## src/rtl/instr_loader_pkg.sv

```systemverilog
// Shared types and constants for the instruction loader and the scheduler.
// Holds the state encoding, the field map and the slot-dependency helper.
package instr_loader_pkg;

    localparam int DEPTH          = 8;
    localparam int INSTR_W        = 12;
    localparam int NIB_W          = 4;
    localparam int NIBS_PER_INSTR = INSTR_W / NIB_W;
    localparam int AW             = $clog2(DEPTH);
    localparam int CW             = AW + 1;

    // Field bit positions, shared with the scheduler
    localparam int OP0_MSB     = 11;
    localparam int OP0_SRC_LSB = 8;
    localparam int OP1_MSB     = 7;
    localparam int OP1_SRC_LSB = 4;
    localparam int IMM0_BIT    = 3;
    localparam int IMM1_BIT    = 2;
    localparam int ALU_MSB     = 1;

    typedef enum logic [2:0] {
        IDLE,
        LOAD,
        ARM,
        ISSUE,
        DONE
    } state_e;

    typedef struct packed {
        logic [3:0] op0;
        logic [3:0] op1;
        logic       use_imm_0;
        logic       use_imm_1;
        logic [1:0] alu_op;
    } instr_t;

    // An operand is safe when it is immediate or names a PE whose
    // slot is strictly earlier than the slot being written.
    function automatic logic src_ok(
        input logic          use_imm,
        input logic [AW-1:0] src,
        input logic [CW-1:0] slot
    );
        return use_imm || ({1'b0, src} < slot);
    endfunction

endpackage

```

## src/rtl/instr_buffer.sv

```systemverilog
// DEPTH x INSTR_W program register file: one write port, one async read.
// Ports: clock, reset_n, we_i/waddr_i/wdata_i write, raddr_i/rdata_o read.
module instr_buffer
    import instr_loader_pkg::*;
(
    input  logic               clock,
    input  logic               reset_n,
    input  logic               we_i,
    input  logic [AW-1:0]      waddr_i,
    input  logic [INSTR_W-1:0] wdata_i,
    input  logic [AW-1:0]      raddr_i,
    output logic [INSTR_W-1:0] rdata_o
);

    logic [INSTR_W-1:0] mem_q [DEPTH];

    always_ff @(posedge clock or negedge reset_n) begin
        if (!reset_n) begin
            for (int i = 0; i < DEPTH; i++) begin
                mem_q[i] <= '0;
            end
        end else if (we_i) begin
            mem_q[waddr_i] <= wdata_i;
        end
    end

    assign rdata_o = mem_q[raddr_i];

endmodule

```

## src/rtl/instr_loader.sv

```systemverilog
// Assembles nibble-serial words, filters scheduler-unsafe ones, and replays
// the stored program. Ports: nibble load side, start, instr/proc_reset out.
module instr_loader
    import instr_loader_pkg::*;
(
    input  logic               clock,
    input  logic               reset_n,
    input  logic [NIB_W-1:0]   nib_in,
    input  logic               nib_valid,
    input  logic               load_mode,
    input  logic               start,
    output logic [INSTR_W-1:0] instr_out,
    output logic               instr_valid,
    output logic               proc_reset,
    output logic               busy,
    output logic               done,
    output logic [CW-1:0]      load_count,
    output logic               load_err
);

    localparam logic [1:0]    LAST_NIB = 2'(NIBS_PER_INSTR - 1);
    localparam logic [CW-1:0] FULL     = CW'(DEPTH);

    state_e                     state_q;
    logic [1:0]                 nib_cnt_q;
    logic [INSTR_W-NIB_W-1:0]   asm_q;
    logic [CW-1:0]              rd_q;
    logic [CW-1:0]              cnt_q;
    logic                       err_q;
    logic [INSTR_W-1:0]         out_q;
    logic                       valid_q;
    logic                       prst_q;
    logic                       busy_q;
    logic                       done_q;

    instr_t                     word_w;
    logic                       last_nib_w;
    logic                       accept_w;
    logic [INSTR_W-1:0]         rd_data_w;

    assign word_w     = instr_t'({asm_q, nib_in});
    assign last_nib_w = (state_q == LOAD) && load_mode && nib_valid
                        && (nib_cnt_q == LAST_NIB);
    assign accept_w   = last_nib_w && (cnt_q != FULL)
                        && src_ok(word_w.use_imm_0, word_w.op0[AW-1:0], cnt_q)
                        && src_ok(word_w.use_imm_1, word_w.op1[AW-1:0], cnt_q);

    instr_buffer u_buf (
        .clock   (clock),
        .reset_n (reset_n),
        .we_i    (accept_w),
        .waddr_i (cnt_q[AW-1:0]),
        .wdata_i (word_w),
        .raddr_i (rd_q[AW-1:0]),
        .rdata_o (rd_data_w)
    );

    always_ff @(posedge clock or negedge reset_n) begin
        if (!reset_n) begin
            state_q   <= IDLE;
            nib_cnt_q <= '0;
            asm_q     <= '0;
            rd_q      <= '0;
            cnt_q     <= '0;
            err_q     <= 1'b0;
            out_q     <= '0;
            valid_q   <= 1'b0;
            prst_q    <= 1'b0;
            busy_q    <= 1'b0;
            done_q    <= 1'b0;
        end else begin
            prst_q <= 1'b0;
            done_q <= 1'b0;
            unique case (state_q)
                IDLE: begin
                    if (load_mode) begin
                        state_q   <= LOAD;
                        cnt_q     <= '0;
                        err_q     <= 1'b0;
                        nib_cnt_q <= '0;
                    end else if (start && cnt_q != '0) begin
                        state_q <= ARM;
                        prst_q  <= 1'b1;
                        busy_q  <= 1'b1;
                        rd_q    <= '0;
                    end
                end
                LOAD: begin
                    // Leaving drops any partial word; stored entries stay.
                    if (!load_mode) begin
                        state_q   <= IDLE;
                        nib_cnt_q <= '0;
                    end else if (nib_valid) begin
                        if (nib_cnt_q == LAST_NIB) begin
                            nib_cnt_q <= '0;
                            if (accept_w) begin
                                cnt_q <= cnt_q + 1'b1;
                            end else begin
                                err_q <= 1'b1;
                            end
                        end else begin
                            asm_q     <= {asm_q[INSTR_W-2*NIB_W-1:0], nib_in};
                            nib_cnt_q <= nib_cnt_q + 1'b1;
                        end
                    end
                end
                ARM: begin
                    state_q <= ISSUE;
                    out_q   <= rd_data_w;
                    valid_q <= 1'b1;
                    rd_q    <= rd_q + 1'b1;
                end
                ISSUE: begin
                    if (rd_q == cnt_q) begin
                        state_q <= DONE;
                        out_q   <= '0;
                        valid_q <= 1'b0;
                        busy_q  <= 1'b0;
                        done_q  <= 1'b1;
                    end else begin
                        out_q <= rd_data_w;
                        rd_q  <= rd_q + 1'b1;
                    end
                end
                DONE: begin
                    state_q <= IDLE;
                end
                default: begin
                    state_q <= IDLE;
                end
            endcase
        end
    end

    assign instr_out   = out_q;
    assign instr_valid = valid_q;
    assign proc_reset  = prst_q;
    assign busy        = busy_q;
    assign done        = done_q;
    assign load_count  = cnt_q;
    assign load_err    = err_q;

endmodule

```

## config.mk

```make
export PLATFORM = ihp-sg13g2
export DESIGN_NAME = instr_loader
export DESIGN_NICKNAME = d
export VERILOG_FILES = /design/src/rtl/instr_loader_pkg.sv /design/src/rtl/instr_buffer.sv /design/src/rtl/instr_loader.sv
export SDC_FILE = /design/constraint.sdc
export NUM_CORES = 1
export LEC_CHECK = 0
export ABC_AREA = 0
export BUFFER_PORTS_ARGS = -buffer_cell sg13g2_buf_2
export CORE_ASPECT_RATIO = 1.2
export CORE_MARGIN = 25
export CORE_UTILIZATION = 56
export CTS_BUF_LIST = sg13g2_buf_8 sg13g2_buf_16
export DETAILED_ROUTE_END_ITERATION = 7
export PLACE_DENSITY = 0.74
export REMOVE_ABC_BUFFERS = 1
export SLEW_MARGIN = 20
export SYNTH_ARGS = -nofsm -noshare
export SYNTH_HDL_FRONTEND = slang
export SYNTH_SLANG_ARGS = --single-unit
```

## constraint.sdc

```tcl
create_clock -name clock -period 1.9 [get_ports clock]
set_input_delay 0.38 -clock clock [delete_from_list [all_inputs] [get_ports clock]]
set_output_delay 0.38 -clock clock [all_outputs]
set_load 0.01 [all_outputs]
```

==> results of run 1 <==
-- placed cells by master (no fill, tap or decap), drive strengths merged, types with 4 or more instances in the layout --
cell / count
buf: 160
a21oi: 23
nor2b: 7
xor2: 4
nand4: 5
mux2: 101
nand2: 32
inv: 20
nand3: 4
o21ai: 29
and2: 19
nand2b: 7
mux4: 24
dfrbpq: 134
nor2: 9
nor3: 5
-- where the power goes --
| part | internal, mW | total, mW | switching (mW) |
|---|---|---|---|
| Sequential | 4.14 | 4.27 | 0.132 |
| Combinational | 0.782 | 1.48 | 0.694 |
| Clock | 2.50 | 3.52 | 1.02 |
| Total | 7.42 | 9.27 | 1.84 |
-- registers in the layout, summed over array words and instances, names as in the netlist, 2 cells and up --
register     flops
asm_q            8
instr_out       12
load_count       4
nib_cnt_q        2
rd_q             4
state_q          3
u_buf.mem_q     96
-- area by class of cell --
type	count	area (um^2)
Fill cell	818	6223
Clock inverter	6	32.66
Timing Repair Buffer	111	887.2
Inverter	14	78.02
Multi-Input combinational cell	286	4233
Sequential cell	134	6565
Clock buffer	49	1504
-- worst max-delay path: cells and delay by family (launching register included) --
kind	cells	cell delay, ns
simple gates	4	0.74
mux	1	0.18
buf+inv	1	0.25
flops	1	0.22
compound gates	1	0.15
-- layer usage --
| metal | routed length (um) | GRT usage [%] | share of wire, % | vias to the layer above |
|---|---|---|---|---|
| Metal4 | 1175 | 0.5318 | 5.6 | 2 |
| Metal5 | 0 | 0 | 0 | - |
| Metal1 | - | - | - | 2081 |
| Metal2 | 11530 | 20.86 | 55 | 2011 |
| Metal3 | 8180 | 11.17 | 39 | 147 |
-- worst min-delay path by stage --
stage	endpoint	slack (ns)	cells past startpoint
final	u_buf.mem_q[1]	0.22	2
after global routing	u_buf.mem_q[1]	0.19	2
after CTS	u_buf.mem_q[1]	0.20	2
after floorplan	state_q[0]	0.26	1
after global placement	u_buf.mem_q[9]	0.27	2
after detailed placement	instr_out[8]	0.28	2
-- metrics by stage --
step,power (mW),cells
global placement,5.734,545
detailed placement,5.768,545
global route,9.537,600
CTS,9.276,600
finish,9.265,600
floorplan,5.349,434
-- cell families after synthesis --
family | count (synthesis)
AOI/OAI and AO/OA | 57
xor gates and xnor gates | 4
buffers and inverters | 60
DFF | 134
muxes | 125
and+or+nand+nor | 100
==> key figures, run 1 <==
Worst setup path
  • Crit path cell chain: nor2b_2 > nand4_1 > a221oi_1 > and2_2 > nand4_1 > buf_1 > mux2_1
  • CP max stage cell: nand4_1
  • CP max FO: 5
  • Critical path type: reg -> reg
  • Required time of the critical path: 2.14 ns
  • Critical Path Sink: u_buf.mem_q[44]
  • Reg2reg start: nib_cnt_q[1]
  • Crit Reg-Reg Endpoint: u_buf.mem_q[44]
  • Register-to-register path setup slack: 0.26 ns
  • Critical Path Source: nib_cnt_q[1]
  • CP Capture Type: flip-flop
  • Crit-path max cell delay: about 0.25 ns
  • Cell mode on critical path: nand4_1
  • Worst Path Arrival: 1.89 ns
  • Path depth of the worst reg2reg path: 7
  • Setup crit start kind: flip-flop

STA
  • Final WS setup: 0.2555 ns
  • Final hold violation count: 0
  • Slew @ Worst Pin: roughly 0.34 ns
  • Final setup viols: 0
  • Slew margin rel.: 86.59%
  • RSZ-0062 raised after global routing: false
  • Max-fanout violation count: 1
  • Final cycle utilization of the critical path: 86.55%
  • Post-Route Skew: 0.008195 ns
  • Peak Freq: 608.1 MHz
  • Setup TNS: 0 ns
  • Fin. max-slew vios: 0
  • Hold Slack: ~0.22 ns
  • Crit path time final: 1.645 ns

Logic synthesis
  • Xor and xnor fraction of the mapped netlist area: 0.5132%
  • Compound-cell area share of the yosys netlist: ~4.7%
  • Top cells by area, synth: dfrbpq_1 58%, mux2_1 16%, mux4_1 8.1%
  • Register area share after synthesis: 58.03%
  • Post-synthesis mux area share: 24.28%
  • Synthesized flop and latch total: 134
  • Cell with the most instances after synthesis: dfrbpq_1
  • Post-synthesis average cell area: between 20 and 25 um^2
  • Simple-gate share of the synthesized area: roughly 7.9%
  • Largest family of logic cells by synthesized area: multiplexers
  • Main flop type after synthesis: dfrbpq_1
  • Synth top area share: around 58%
  • Yosys top cell by area: dfrbpq_1
  • Cell area after synthesis: 0.01131 mm^2
  • Synth warnings: 1
  • Count of different cell masters after synthesis: 32
  • Mapped Cells: 480
  • Top post-synthesis cells by count: 134 x dfrbpq_1, 101 x mux2_1, 31 x nand2_1, 29 x o21ai_1

CTS
  • Clk buf depth: 3
  • CTS tree: done
  • CTS clk-pin slew, worst paths: 0.03 ns
  • CTS Buf Count: just under 50
  • Clock root buffer: buf_8
  • Cts repair resizes: 0
  • Htree depth: 5
  • Post-CTS Hold Fix Bufs: 0
  • Worst-Skew Late Latency: 0.36 ns
  • Clock sink total: around 130
  • Post-CTS Setup Bufs: 0

Global routing
  • Vias in the first global route: 4427
  • GR Overflow Total: 0
  • First-pass GRT wire length: 32340 um
  • Tot GR Track Use: 7.875%
  • Initial antenna violation count: 0
  • Pin count of the biggest net entering global routing: 17

Layout
  • Ant. Diodes: 0
  • Layout Utilization: 68.12%
  • Area grow syn2layout: 17.56%
  • Fraction of layout cells with a size suffix above 1: 15.33%
  • Design area: between 0.01 and 0.015 mm^2
  • Layout Nets: a little over 600

Detailed routing
  • # DRC: 0
  • Final ANT Viol Nets: 0
  • Final wirelength: 20890 um
  • Wire per inst: 34.81 um
  • Vias/cell: approximately 7.1
  • Iteration-0 DRC Markers: 250
  • Routed via count: 4241
  • DR pass1 iterations: 5

Floorplan
  • Die height: approximately 200 um
  • Die W: 179.7 um
  • Full die area: 0.03697 mm^2
  • Ports: 30
  • FP Rows: 40
  • Starting Density: 57.95%
  • Num tapcells: 0
  • Core Region: 0.01952 mm^2

Place
  • Placed Instance Area: 0.01176 mm^2
  • Dpl hpwl: 14940 um
  • Placer Congestion: ~0.54
  • Port Buf Inserts: 29
  • Pre-CTS WS: 0.1026 ns

Run status
  • Failing checks: fanout limit
  • Outcome: finished, violations left

Hold path
  • Hold Crit Start: nib_in[1]
  • HP Class: in -> reg

Power
  • Pwr dens: 696.7 mW/mm^2
  • Maximum vdd drop: around 0.0095 V
  • Leak: about 500 nW

Run
  • # Max-Cap Violations: 0
No activity file was read; power rests on OpenSTA's default activity.
==> run 2: changes to the inputs <==
--- a/config.mk
+++ b/config.mk
@@ -7,7 +7,7 @@
 export LEC_CHECK = 0
 export ABC_AREA = 0
 export BUFFER_PORTS_ARGS = -buffer_cell sg13g2_buf_2
-export CORE_ASPECT_RATIO = 1.2
+export CORE_ASPECT_RATIO = 1.5
 export CORE_MARGIN = 25
 export CORE_UTILIZATION = 56
 export CTS_BUF_LIST = sg13g2_buf_8 sg13g2_buf_16
==> key figures, run 2 (synthesis gave the netlist of run 1 again) <==
Run status
  • Outcome: finished, violations left
  • Failing checks: fanout limit

Floorplan
  • Starting Density: 57.73% (-0.21 points)
  • Core Region: 0.01960 mm^2 (+0.37%)
  • Num tapcells: 0 (unchanged)
  • Full die area: 0.03721 mm^2 (+0.64%)
  • Ports: 30 (unchanged)
  • Die W: 166.1 um (-7.6%)
  • FP Rows: 45 (+13%)
  • Die height: 224.1 um (+8.9%)

Layout
  • Ant. Diodes: 0 (unchanged)
  • Layout Utilization: 67.82% (-0.30 points)
  • Area grow syn2layout: 17.48% (about the same)
  • Biggest register: u_buf.mem_q
  • Design area: 0.01329 mm^2 (about the same)
  • Max reg flops: 96 (unchanged)
  • Layout Nets: 602 (-0.50%)
  • Commonest non-fill, non-tap cells in the layout: 134 x dfrbpq_1, 101 x mux2_1, 70 x buf_1
  • Fraction of layout cells with a size suffix above 1: 15.58% (+0.24 points)
  • Most common cell after layout, fill and taps aside: dfrbpq_1

CTS
  • Worst-Skew Late Latency: 0.37 ns (about the same)
  • Post-CTS Hold Fix Bufs: 0 (unchanged)
  • Htree depth: 5 (unchanged)
  • Post-CTS Setup Bufs: 0 (unchanged)
  • CTS clk-pin slew, worst paths: 0.03 ns (about the same)
  • Clk buf depth: 3 (unchanged)
  • CTS tree: done
  • CTS Buf Count: 49 (unchanged)
  • Clock root buffer: buf_8
  • Clock sink total: 134 (unchanged)
  • Cts repair resizes: 0 (unchanged)

STA
  • Slew margin rel.: 82.21% (-4.4 points)
  • Crit path time final: 1.703 ns (+0.05813 ns)
  • Slew @ Worst Pin: 0.4462 ns (+0.1099 ns)
  • RSZ-0062 raised after global routing: false
  • Final cycle utilization of the critical path: 89.61% (+3.1 points)
  • Peak Freq: 587.3 MHz (-3.4%)
  • Final setup viols: 0 (unchanged)
  • Fin. max-slew vios: 0 (unchanged)
  • Max-fanout violation count: 1 (unchanged)
  • Final hold violation count: 0 (unchanged)
  • Post-Route Skew: 0.006207 ns (-0.001987 ns)

Detailed routing
  • DR pass1 iterations: 4 (-1)
  • Iteration-0 DRC Markers: 223 (-11%)
  • Final wirelength: 20370 um (-2.5%)
  • Final ANT Viol Nets: 0 (unchanged)
  • Wire per inst: 34.11 um (-2.0%)
  • Vias/cell: 6.935 (-1.9%)
  • Routed via count: 4140 (-2.4%)
  • # DRC: 0 (unchanged)

Worst setup path
  • Crit-path max cell delay: 0.24 ns (about the same)
  • CP Capture Type: flip-flop
  • Critical path type: reg -> reg
  • Reg2reg start: state_q[1]
  • Worst Path Arrival: 1.95 ns (+0.06 ns)
  • Setup crit start kind: flip-flop
  • Critical Path Source: state_q[1]
  • Crit path cell chain: nor2_2 > nand4_1 > a221oi_1 > and2_1 > nand2_1 > buf_1 > mux2_1
  • CP max FO: 8 (+3)
  • Required time of the critical path: 2.15 ns (about the same)
  • CP max stage cell: buf_1

Hold path
  • Hold Crit Start: nib_in[1]
  • HP Class: in -> reg

Global routing
  • Tot GR Track Use: 7.477% (-0.40 points)
  • Vias in the first global route: 4344 (-1.9%)
  • First-pass GRT wire length: 31860 um (-1.5%)
  • GR Overflow Total: 0 (unchanged)
  • Initial antenna violation count: 0 (unchanged)
  • Pin count of the biggest net entering global routing: 17 (unchanged)

Run
  • # Max-Cap Violations: 0 (unchanged)

Place
  • Placed Instance Area: 0.01175 mm^2 (about the same)
  • Placer Congestion: 0.4859 (-9.5%)
  • Dpl hpwl: 14810 um (-0.87%)
  • Port Buf Inserts: 29 (unchanged)

Power
  • Pwr dens: 698.9 mW/mm^2 (+0.32%)
  • Leak: 504.5 nW (+0.93%)
  • Maximum vdd drop: 0.007075 V (-26%)
[run 2: cell types whose count changed in the layout (fill, tap and decap cells not counted), sizes merged]
cell	previous run	this run
buf	160	157
[run 2: layout make-up]
cell class	count	area [um^2]
Sequential cell	134	6565
Inverter	14	78.02
Clock inverter	6	32.66
Clock buffer	49	1504
Timing Repair Buffer	108	878.2
Fill cell	821	6305
Multi-Input combinational cell	286	4233
[run 2: stage by stage]
step | TNS, ns | cells | hold slack, ns | worst slack, ns | power (mW)
2_1_floorplan | -0.3468 | 434 | 0.2598 | -0.1167 | 5.349
3_3_place_gp | 0 | 542 | 0.2725 | 0.1247 | 5.752
3_5_place_dp | 0 | 542 | 0.2763 | 0.07383 | 5.791
4_1_cts | 0 | 597 | 0.2002 | 0.2301 | 9.298
5_1_grt | 0 | 597 | 0.2046 | 0.06944 | 9.538
6_report | 0 | 597 | 0.2198 | 0.1973 | 9.289
[run 2: worst paths after layout]
path	endpoint	slack (ns)	depth (start not counted)
min in group asynchronous	u_buf.mem_q[30]	0.26	1
max in group asynchronous	u_buf.mem_q[65]	0.98	4
hold reg to reg	instr_out[1]	0.28	2
setup / recovery	u_buf.mem_q[93]	0.20	7
setup reg to reg	u_buf.mem_q[93]	0.20	7
hold / removal	u_buf.mem_q[61]	0.22	2
[run 2: worst max-delay path: cells and delay by family (launching register included)]
family          cells  cell delay (ns)
compound gates      1             0.23
mux                 1             0.18
buf+inv             1             0.24
simple gates        4             0.71
flops               1             0.22
[run 2: layer usage]
layer   track usage [%]  wire [um]
Metal5                0          0
Metal4           0.1066        370
Metal3            10.72       8275
Metal2            20.16      11720
[run 2: power breakdown]
part | internal, mW | total (mW) | switching, mW
Sequential | 4.14 | 4.26 | 0.117
Combinational | 0.785 | 1.51 | 0.729
Clock | 2.50 | 3.52 | 1.02
Total | 7.43 | 9.29 | 1.86
==> run 3: changes to the inputs <==
==> constraint.sdc (replaced) <==
create_clock -name clock -period 1.93 [get_ports clock]
set_input_delay 0.386 -clock clock [delete_from_list [all_inputs] [get_ports clock]]
set_output_delay 0.386 -clock clock [all_outputs]
set_load 0.01 [all_outputs]
==> key figures, run 3 (synthesis gave the netlist of run 1 again) <==
Power
  • Sequential Power Share: 46.1% (+0.3 points)
  • Clock share of power: 38.0% (about the same)
  • Sw Pwr: 1.834 mW (-1.5%)
  • Maximum vdd drop: 0.007644 V (+8.0%)
  • Switching share of power: 20.06% (about the same)
  • Pwr dens: 687.6 mW/mm^2 (-1.6%)
  • Leak: 502.6 nW (-0.36%)
  • Comb pwr share: 15.9% (-0.4 points)
  • P_int: 7.309 mW (-1.6%)

Hold path
  • Min-Delay Endpoint: u_buf.mem_q[49]
  • Hold path depth: 2 (unchanged)
  • Hold Crit Start: nib_in[1]
  • HP Class: in -> reg

Detailed routing
  • Vias/cell: 6.940 (about the same)
  • WL Metal2: 11090 um (-5.4%)
  • # DRC: 0 (unchanged)
  • Final ANT Viol Nets: 0 (unchanged)
  • DR pass1 iterations: 4 (unchanged)
  • DR WL Metal4: 822 um (+120%)
  • Final wirelength: 20250 um (-0.55%)
  • Routed via count: 4178 (+0.92%)
  • Iteration-0 DRC Markers: 280 (+26%)
  • WL Metal3: 8339 um (+0.77%)
  • Wire per inst: 33.64 um (-1.4%)

Worst setup path
  • Crit Reg-Reg Endpoint: u_buf.mem_q[55]
  • CP max FO: 7 (-1)
  • Register-to-register path setup slack: 0.22 ns (+0.02 ns)
  • Reg2reg start: nib_cnt_q[1]
  • Critical path type: reg -> reg
  • Critical Path Source: nib_cnt_q[1]
  • Required time of the critical path: 2.17 ns (+0.02 ns)
  • Setup crit start kind: flip-flop
  • Path depth of the worst reg2reg path: 7 (unchanged)
  • Worst Path Arrival: 1.96 ns (about the same)
  • CP Capture Type: flip-flop

Run status
  • Failing checks: fanout limit
  • Outcome: finished, violations left

Floorplan
  • Core Region: 0.01960 mm^2 (unchanged)
  • Ports: 30 (unchanged)
  • Die W: 166.1 um (unchanged)
  • Full die area: 0.03721 mm^2 (unchanged)
  • Die height: 224.1 um (unchanged)
  • Starting Density: 57.73% (unchanged)
  • Num tapcells: 0 (unchanged)
  • FP Rows: 45 (unchanged)

STA
  • Slew @ Worst Pin: 0.4623 ns (+0.01615 ns)
  • Setup TNS: 0 ns (unchanged)
  • Slew margin rel.: 81.56% (-0.64 points)
  • Max-fanout violation count: 1 (unchanged)
  • Peak Freq: 583.5 MHz (-0.66%)
  • Crit path time final: 1.714 ns (+0.01123 ns)
  • RSZ-0062 raised after global routing: false
  • Hold Slack: 0.2270 ns (+0.007231 ns)
  • Post-Route Skew: 0.008052 ns (+0.001845 ns)
  • Final hold violation count: 0 (unchanged)
  • Fin. max-slew vios: 0 (unchanged)
  • Final WS setup: 0.2161 ns (+0.01877 ns)
  • Final setup viols: 0 (unchanged)
  • Final cycle utilization of the critical path: 88.80% (-0.81 points)

Global routing
  • Pin count of the biggest net entering global routing: 17 (unchanged)
  • Initial antenna violation count: 0 (unchanged)
  • Vias in the first global route: 4342 (-0.046%)
  • Tot GR Track Use: 7.458% (-0.018 points)
  • GR Overflow Total: 0 (unchanged)
  • First-pass GRT wire length: 31400 um (-1.4%)

CTS
  • Post-CTS Hold Fix Bufs: 0 (unchanged)
  • Clock root buffer: buf_8
  • Worst-Skew Late Latency: 0.37 ns (about the same)
  • Clock sink total: 134 (unchanged)
  • CTS tree: done
  • Htree depth: 5 (unchanged)
  • Clk buf depth: 3 (unchanged)
  • Post-CTS Setup Bufs: 0 (unchanged)
  • Cts repair resizes: 0 (unchanged)
  • CTS Buf Count: 49 (unchanged)
  • CTS clk-pin slew, worst paths: 0.03 ns (about the same)

Layout
  • Layout Nets: 607 (+0.83%)
  • Ant. Diodes: 0 (unchanged)
  • Area grow syn2layout: 17.56% (about the same)
  • Commonest non-fill, non-tap cells in the layout: 134 x dfrbpq_1, 101 x mux2_1, 79 x buf_1
  • Biggest register: u_buf.mem_q
  • Fraction of layout cells with a size suffix above 1: 14.78% (-0.79 points)
  • Max reg flops: 96 (unchanged)
  • Most common cell after layout, fill and taps aside: dfrbpq_1

Place
  • Dpl hpwl: 14570 um (-1.6%)
  • Pre-CTS WS: 0.06155 ns (-0.01228 ns)
  • Port Buf Inserts: 29 (unchanged)
  • Placer Congestion: 0.4792 (-1.4%)

Run
  • # Max-Cap Violations: 0 (unchanged)
-- run 3: cell types whose count changed in the layout (fill, tap and decap cells not counted), sizes merged --
cell,delta
buf,+5
-- run 3: area by class of cell --
| type | count | area, um^2 |
|---|---|---|
| Clock buffer | 49 | 1504 |
| Clock inverter | 6 | 32.66 |
| Fill cell | 827 | 6296 |
| Inverter | 14 | 78.02 |
| Multi-Input combinational cell | 286 | 4233 |
| Sequential cell | 134 | 6565 |
| Timing Repair Buffer | 113 | 887.2 |
-- run 3: worst max-delay path, stage by stage, from the launching register on --
cell and delay (ns):
dfrbpq_1 0.22, nor2b_2 0.16, nand4_1 0.14, a221oi_1 0.22
and2_1 0.19, nand3b_1 0.25, buf_2 0.23, mux2_1 0.17
-- run 3: stage by stage --
step	instances	cell area (um^2)	util, %	power [mW]
2_1_floorplan	434	10880	-	5.266
6_report	602	13300	67.87	9.144
3_5_place_dp	547	11760	60.03	5.697
4_1_cts	602	13300	67.87	9.159
3_3_place_gp	547	11760	60.03	5.666
5_1_grt	602	13300	67.87	9.419
-- run 3: metal layers --
metal	track usage, %	vias to the layer above	part of all wire, %
Metal4	0.1896	0	4.1
Metal1	-	2089	-
Metal5	0	-	0
Metal2	19.80	1985	55
Metal3	10.87	104	41
-- run 3: how the worst max path moves through the flow --
stage                      endpoint  slack, ns  depth (start not counted)
global route        u_buf.mem_q[59]       0.08                          7
floorplan                   rd_q[2]      -0.09                          6
finish              u_buf.mem_q[55]       0.22                          7
CTS                 u_buf.mem_q[55]       0.24                          7
global placement    u_buf.mem_q[52]       0.07                          8
detailed placement  u_buf.mem_q[52]       0.06                          8
-- run 3: power groups by stage --
stage	Sequential [mW]	Clock, mW	Combinational [mW]
finish	4.22	3.48	1.45
global route	4.24	3.62	1.55
CTS	4.22	3.49	1.45
detailed placement	4.25	0	1.45
global placement	4.24	0	1.42
floorplan	4.40	0	0.869
